[config.mk]
export PLATFORM = ihp-sg13g2
export DESIGN_NAME = bcd7_display_ctrl
export DESIGN_NICKNAME = d
export VERILOG_FILES = /design/src/rtl/bcd7_display_ctrl.sv
export SDC_FILE = /design/constraint.sdc
export NUM_CORES = 1
export LEC_CHECK = 0
export BUFFER_PORTS_ARGS = -buffer_cell sg13g2_buf_2
export CAP_MARGIN = 20
export CELL_PAD_IN_SITES_DETAIL_PLACEMENT = 0
export CELL_PAD_IN_SITES_GLOBAL_PLACEMENT = 1
export CORE_MARGIN = 20
export CORE_UTILIZATION = 45
export CTS_BUF_LIST = sg13g2_buf_16
export DETAILED_ROUTE_END_ITERATION = 10
export PLACE_DENSITY_LB_ADDON = 0.1
export SLEW_MARGIN = 20
export SYNTH_ARGS = -nofsm -noshare
export SYNTH_HDL_FRONTEND = slang
export SYNTH_SLANG_ARGS = --single-unit
[constraint.sdc]
create_clock -name clk -period 4.2 [get_ports clk]
set_input_delay 0.21 -clock clk [delete_from_list [all_inputs] [get_ports clk]]
set_output_delay 0.21 -clock clk [all_outputs]
set_load 0.03 [all_outputs]
[src/rtl/bcd7_display_ctrl.sv]
`default_nettype none
// ============================================================================
// Module   : bcd7_display_ctrl
// Purpose  : Memory-mapped 4-digit seven-segment display controller. The
//            CPU writes VALUE/CTRL/RAW registers; the block time-multiplexes
//            four hex digits onto a single anode/segment bus.
// Ports    : clk      - system clock, rising edge
//            reset    - asynchronous active-high reset
//            wr_en    - bus write strobe (single cycle)
//            addr     - bus byte address (word decode on addr[31:2])
//            wr_data  - bus write data
//            rd_en    - bus read strobe
//            rd_data  - combinational read data, 0 when not selected
//            BCD7     - [11:8] one-hot digit enable, [7] DP, [6:0] seg g..a
// Options  : define BCD7_LEADING_ZERO_BLANK_EN to blank leading zero digits
//            (digit0 is never blanked).
// Revision : 1.0 - initial release
// ============================================================================
module bcd7_display_ctrl #(
    parameter logic [31:0] BASE_ADDR = 32'h4000_0010,
    parameter int unsigned SCAN_DIV  = 100000,
    parameter int unsigned CNT_W     = 17
) (
    input  logic        clk,
    input  logic        reset,
    input  logic        wr_en,
    input  logic [31:0] addr,
    input  logic [31:0] wr_data,
    input  logic        rd_en,
    output logic [31:0] rd_data,
    output logic [11:0] BCD7
);

    localparam logic [29:0]      C_VALUE_WORD = BASE_ADDR[31:2];
    localparam logic [29:0]      C_CTRL_WORD  = BASE_ADDR[31:2] + 30'd1;
    localparam logic [29:0]      C_RAW_WORD   = BASE_ADDR[31:2] + 30'd2;
    localparam logic [CNT_W-1:0] C_CNT_LAST   = CNT_W'(SCAN_DIV - 1);
    localparam logic [CNT_W-1:0] C_CNT_ONE    = CNT_W'(1);

    logic [15:0]      value_q, value_d;
    logic [5:0]       ctrl_q, ctrl_d;        // [0] EN, [1] RAW, [5:2] DP mask
    logic [11:0]      raw_q, raw_d;
    logic [CNT_W-1:0] scan_cnt_q, scan_cnt_d;
    logic [1:0]       digit_idx_q, digit_idx_d;
    logic [11:0]      bcd7_q, bcd7_d;

    logic       w_sel_value;
    logic       w_sel_ctrl;
    logic       w_sel_raw;
    logic       w_scan_run;
    logic [3:0] w_nibble;
    logic [6:0] w_seg;
    logic [3:0] w_anode;
    logic [3:0] w_dp_mask;
    logic       w_dp;
    logic       w_unused_bits;

    // Byte lanes and upper data bits have no storage behind them.
    assign w_unused_bits = ^{addr[1:0], wr_data[31:16]};

    assign w_sel_value = (addr[31:2] == C_VALUE_WORD);
    assign w_sel_ctrl  = (addr[31:2] == C_CTRL_WORD);
    assign w_sel_raw   = (addr[31:2] == C_RAW_WORD);

    // Segment patterns, g..a, active-high.
    function automatic logic [6:0] seg_decode(input logic [3:0] nib);
        logic [6:0] seg;
        case (nib)
            4'h0: seg = 7'h3F;
            4'h1: seg = 7'h06;
            4'h2: seg = 7'h5B;
            4'h3: seg = 7'h4F;
            4'h4: seg = 7'h66;
            4'h5: seg = 7'h6D;
            4'h6: seg = 7'h7D;
            4'h7: seg = 7'h07;
            4'h8: seg = 7'h7F;
            4'h9: seg = 7'h6F;
            4'hA: seg = 7'h77;
            4'hB: seg = 7'h7C;
            4'hC: seg = 7'h39;
            4'hD: seg = 7'h5E;
            4'hE: seg = 7'h79;
            default: seg = 7'h71;
        endcase
        return seg;
    endfunction

    // Register file writes.
    always_comb begin
        value_d = value_q;
        ctrl_d  = ctrl_q;
        raw_d   = raw_q;
        if (wr_en) begin
            if (w_sel_value) value_d = wr_data[15:0];
            if (w_sel_ctrl)  ctrl_d  = wr_data[5:0];
            if (w_sel_raw)   raw_d   = wr_data[11:0];
        end
    end

    // Reads return the pre-write contents when a write hits the same cycle.
    always_comb begin
        rd_data = 32'h0;
        if (rd_en) begin
            if (w_sel_value)     rd_data = {16'h0, value_q};
            else if (w_sel_ctrl) rd_data = {26'h0, ctrl_q};
            else if (w_sel_raw)  rd_data = {20'h0, raw_q};
        end
    end

    // Scan runs only in normal display mode; otherwise it is parked at
    // digit0 so re-enabling always starts from the least significant digit.
    assign w_scan_run = ctrl_q[0] & ~ctrl_q[1];

    always_comb begin
        scan_cnt_d  = '0;
        digit_idx_d = 2'd0;
        if (w_scan_run) begin
            if (scan_cnt_q == C_CNT_LAST) begin
                scan_cnt_d  = '0;
                digit_idx_d = digit_idx_q + 2'd1;
            end else begin
                scan_cnt_d  = scan_cnt_q + C_CNT_ONE;
                digit_idx_d = digit_idx_q;
            end
        end
    end

    always_comb begin
        case (digit_idx_q)
            2'd0:    w_nibble = value_q[3:0];
            2'd1:    w_nibble = value_q[7:4];
            2'd2:    w_nibble = value_q[11:8];
            default: w_nibble = value_q[15:12];
        endcase
    end

`ifdef BCD7_LEADING_ZERO_BLANK_EN
    logic w_blank;

    // A digit is blank when it and every more significant nibble are zero.
    always_comb begin
        case (digit_idx_q)
            2'd1:    w_blank = (value_q[15:4] == 12'h000);
            2'd2:    w_blank = (value_q[15:8] == 8'h00);
            2'd3:    w_blank = (value_q[15:12] == 4'h0);
            default: w_blank = 1'b0;
        endcase
    end

    assign w_seg = w_blank ? 7'h00 : seg_decode(w_nibble);
`else
    assign w_seg = seg_decode(w_nibble);
`endif

    assign w_anode   = 4'b0001 << digit_idx_q;
    assign w_dp_mask = ctrl_q[5:2];
    assign w_dp      = w_dp_mask[digit_idx_q];

    // RAW mode takes priority over the enable bit.
    always_comb begin
        if (ctrl_q[1]) begin
            bcd7_d = raw_q;
        end else if (!ctrl_q[0]) begin
            bcd7_d = 12'h000;
        end else begin
            bcd7_d = {w_anode, w_dp, w_seg};
        end
    end

    always_ff @(posedge clk or posedge reset) begin
        if (reset) begin
            value_q     <= 16'h0;
            ctrl_q      <= 6'h01;
            raw_q       <= 12'h0;
            scan_cnt_q  <= '0;
            digit_idx_q <= 2'd0;
            bcd7_q      <= 12'h0;
        end else begin
            value_q     <= value_d;
            ctrl_q      <= ctrl_d;
            raw_q       <= raw_d;
            scan_cnt_q  <= scan_cnt_d;
            digit_idx_q <= digit_idx_d;
            bcd7_q      <= bcd7_d;
        end
    end

    assign BCD7 = bcd7_q;

endmodule
`default_nettype wire

* Word level (Yosys, flattened, before mapping)
Memory sizes are Yosys's and may differ from the RTL's.
Cells that the tools add are included.
** Storage, ports and cells
- Bits in latches :: 0
- Memory bits (writable) :: 0
- Logic and storage cells :: 37
- Memories kept :: 1
- Output and inout port bits :: 44
- ROM bits :: 112
- Register bits :: 65
- Bits of input ports :: 68
** Operators by class
- Equality and inequality tests :: 7
- $mul :: 0
- Multiplexer cells :: 13
- Order comparisons :: 1
- $add $sub $neg :: 2
- Reduce and logical (&&, ||, !) cells :: 4
- Bitwise gates (word level) :: 2
- Div/mod/pow operators :: 0
- Shift-type cells :: 1
** Memories
- (no name shown) :: words 16, width 7, rd ports 1, clocked after Yosys merged registers in 0, write ports 0, line 68 : case (nib)
** Operators with widths (count)
- == test 30 x 29 -> 1 bit, second input constant :: 3
- 2-to-1 mux 12 bit :: 4
- 2-to-1 mux 17 bit :: 2
- 2-to-1 mux 16 bit :: 2
- adder 17 x 1 -> 17 bit, second input constant :: 1
- == test 17 bit, second input constant :: 1
- case mux 4 bit (3 select lines) :: 1
- AND reduction 2 bit :: 3
- 2-to-1 mux 2 bit :: 2
- left shift 1 x 2 -> 4 bit, first input constant :: 1
- less-than comparator 2 x 3 -> 1 bit, second input constant :: 1
- adder 2 x 1 -> 2 bit, second input constant :: 1
- binary-select mux 1 bit (select 2 bit) :: 1
- == test 2 x 1 -> 1 bit, second input constant :: 1
- == test 2 bit, second input constant :: 1
- zero test 2 bit :: 1
- != test 2 x 1 -> 1 bit, second input constant :: 1
- bitwise AND 1 bit :: 1
- 2-to-1 mux 1 bit :: 1
- inverter 1 bit :: 1

* Logic depth before layout (Yosys ltp)
- Depth in word-level cells :: 5
- Mapped depth :: 7
- Mapped depth without buffers :: 5

* Least setup slack after synthesis
OpenSTA, ideal clock, no wires.
- Path kind :: in2out
- Start point :: in addr[8]
- End point :: out rd_data[10]
- Required time :: 3.990 ns
- Buffers on the path :: 1
- Stages on the path :: 6
- Path slack :: 2.557 ns
- Arrival time :: 1.433 ns
- Cell sequence :: nor4_2 nand4_1 nor4_2 buf_2 nand3_1 o21ai_1
** On the way
- Word-level cells in the longest chain between the ends :: 5
- Elaborated cells between the ends (all ways) :: 7
- Classes of those cells :: 3 x eq/ne; 4 x mux
** Ends and longest elaborated chain
- start: declaration :: line 27 : input logic [31:0] addr,
- == test 30 x 29 -> 1 bit :: line 63 : assign w_sel_raw = (addr[31:2] == C_RAW_WORD);
- 2-to-1 mux 12 bit :: line 107 : else if (w_sel_raw) rd_data = {20'h0, raw_q};
- 2-to-1 mux 12 bit :: line 106 : else if (w_sel_ctrl) rd_data = {26'h0, ctrl_q};
- 2-to-1 mux 16 bit (*) :: line 105 : if (w_sel_value) rd_data = {16'h0, value_q};
- 2-to-1 mux 16 bit (*) :: line 104 : if (rd_en) begin
- end: declaration :: line 30 : output logic [31:0] rd_data,
Every way passes the cells marked *; elsewhere a longest branch is shown, timed or not.

* Worst setup path in the final report
- Start point :: in addr[8]
- End point :: out rd_data[12]
** On the way
- Word-level cells in the longest chain between the ends :: 3
** Ends and longest elaborated chain
- == test 30 x 29 -> 1 bit :: line 61 : assign w_sel_value = (addr[31:2] == C_VALUE_WORD);
- 2-to-1 mux 16 bit :: line 105
- 2-to-1 mux 16 bit :: line 104
No other way between the ends.

==> flow_metrics.env <==
export IMPL_cts_hold_buf=0
export IMPL_skew_ns=0.00744
export IMPL_power_density_nw_per_um2=219
export IMPL_synthCells=327
export IMPL_htreeDepth=4
export IMPL_r2r_end="BCD7[1]"
export IMPL_die_h_microns=157
export IMPL_hold_start="wr_data[13]"
export IMPL_area_growth_pct=26.6
export IMPL_clk_path_buf_depth=2
export IMPL_worstMarginPinSlew_ns=0.376
export IMPL_yosysMostFrequentCell="dfrbpq_1"
export IMPL_cts_setup_buffers=0
export IMPL_synth_area_sq_um=6110
export IMPL_synth_common_cells="dfrbpq_1 (65), mux2_1 (34), nand3_1 (32)"
export IMPL_drt_iter0_drc=155
export IMPL_nNetsFinal=502
export IMPL_max_cap_violations=0
export IMPL_portBuffers=77
export IMPL_initial_core_util_pct=46.4
export IMPL_clk_pin_slew_worst_paths_ns=0.02
export IMPL_n_antenna_cell=0
export IMPL_drt_total_wl_microns=12400
export IMPL_report_final_slew_viol_count=0
export IMPL_cts_tree="done"
export IMPL_hp_class="in -> reg"
export IMPL_synth_warnings=1
export IMPL_yosys_area_top_type="dfrbpq_1"
export IMPL_drive_above_1_share_pct=22.1
export IMPL_ys_types=31
export IMPL_grt_max_degree=17
export IMPL_ioPinCount=112
export IMPL_gp_congestion=0.570
export IMPL_ant_nets=0
export IMPL_synth_main_ff_cell="dfrbpq_1"
export IMPL_leakagePower_nw=390
export IMPL_num_rows=30
export IMPL_cts_root_buf="buf_16"
export IMPL_grt_pass1_vias=2826
export IMPL_dieArea_sq_um=24500
export IMPL_period_minus_slack_ns=1.83
export IMPL_slew_headroom_pct=85.0
export IMPL_finalSetupViolCount=0
export IMPL_cp_arrival_ns=1.62
export IMPL_path_class="in -> out"
export IMPL_n_tap_cell=0
export IMPL_final_core_util_pct=58.7
export IMPL_numCtsBuffers=17
export IMPL_fin_setup_tns_ns=0
export IMPL_peakVddDrop_mv=11.0
export IMPL_r2r_start="digit_idx_q[0]"
export IMPL_drt_vias_per_instance=5.72
export IMPL_hold_violations=0
export IMPL_hold_path_depth=2
export IMPL_ys_seq_area_share_pct=52.1
export IMPL_endpoint_kind="output pin"
export IMPL_synth_top_area_share_pct=52.1
export IMPL_hold_end="value_q[13]"
export IMPL_violations="max-fanout violations"
export IMPL_ys_ff_latch=65
export IMPL_wl_metal2_microns=6810
export IMPL_syn_avg_cell_area_sq_um=18.7
export IMPL_via_count=2559
export IMPL_r2r_slack_ns=2.67
export IMPL_max_freq_ghz=0.545
export IMPL_grt_pass1_wl_microns=19300
export IMPL_track_usage_pct=7.29
export IMPL_critPathLaunchType="primary input"
export IMPL_cts_resized=0
export IMPL_synthTopCellsByArea="dfrbpq_1 (52%), mux2_1 (10%), nand3_1 (4.8%)"
export IMPL_post_drt_wl_per_cell_microns=27.7
export IMPL_worst_ep_required_time_ns=3.99
export IMPL_clock_sink_count=65
export IMPL_min_period_over_period_pct=43.7
export IMPL_route_metal3_wl_microns=5510
export IMPL_drc_errors=0
export IMPL_core_area_sq_um=13200
export IMPL_drv_fanout=1
export IMPL_cp_max_fo=8
export IMPL_dr_pass1_iters=4
export IMPL_status="finished with violations"
export IMPL_worstRegToRegCells=6
export IMPL_wl_metal4_microns=81
export IMPL_overflow=0
export IMPL_antenna_found_initial=0
export IMPL_rsz0062_at_grt="false"
export IMPL_insertion_delay_ns=0.21
export IMPL_die_x_microns=157
export IMPL_dp_hpwl_microns=9870
==> cell families (layout without fill, tap and decap cells) <==
logic type,count (synthesis),count (layout),synth area share [%]
AOI/OAI and AO/OA,31,31,5.11
xor gates and xnor gates,19,19,4.51
buffers and inverters,46,151,5.11
DFF,65,65,52.1
muxes,40,40,13.8
other,1,16,0.119
and+or+nand+nor,125,125,19.2
==> worst max-delay path by stage <==
stage | startpoint | to | slack (ns) | cells after the start
floorplan | addr[8] | rd_data[10] | 2.56 | 6
global placement | addr[8] | raw_q[10] | 2.26 | 7
detailed placement | addr[8] | raw_q[10] | 2.24 | 7
CTS | addr[8] | rd_data[9] | 2.35 | 7
global route | addr[26] | rd_data[9] | 2.19 | 7
finish | addr[8] | rd_data[12] | 2.37 | 8
==> sequential cells by signal, indices dropped and copies added, names as in the netlist <==
register,count
scan_cnt_q,17
value_q,16
BCD7,12
raw_q,12
ctrl_q,6
digit_idx_q,2
==> cells in the final DEF (no fill, tap or decap), drive strengths merged, types with 4 or more instances in the layout <==
cell,n
buf,120
dfrbpq,65
mux2,34
nand3,32
inv,31
nor2,29
o21ai,19
tielo,16
nand4,13
nand2,12
xor2,11
and2,9
nor4,9
xnor2,8
mux4,6
nor2b,5
nand2b,4
a21o,4
==> final cells by class <==
| class | count | area [sq um] |
|---|---|---|
| fill | 697 | 5440 |
| inverter | 16 | 87.1 |
| multi-input combinational | 215 | 2610 |
| sequential | 65 | 3180 |
| clock inverter | 15 | 81.6 |
| clock buffer | 17 | 771 |
| timing repair buffer | 103 | 887 |
| tie | 16 | 116 |
==> critical path, stage by stage <==
cell	delay, ns
buf_2	0.06
nor4_2	0.13
nand4_1	0.21
nor4_2	0.35
buf_1	0.25
and2_1	0.19
and2_1	0.11
buf_2	0.11
==> power breakdown <==
part | switching (mW) | internal (mW) | total (mW)
registers | 0.00000814 | 0.825 | 0.825
logic | 0.0264 | 0.0145 | 0.0409
clock network | 0.232 | 0.593 | 0.825
==> stage by stage <==
stage	power [mW]	hold WS, ns	std cells	area, sq um	worst slack, ns
6_report	1.69	0.197	447	7730	2.37
3_3_place_gp	0.871	0.307	415	6880	2.26
2_1_floorplan	0.854	0.272	342	6220	2.56
4_1_cts	1.70	0.180	447	7730	2.35
5_1_grt	1.73	0.186	447	7730	2.19
3_5_place_dp	0.872	0.308	415	6880	2.24
==> per-layer routing <==
layer   track usage, %  part of all wire (%)
Metal5               0                     0
Metal4               0                  0.65
Metal3            11.5                    44
Metal2            18.5                    55
(Power assumes the default switching activity.)
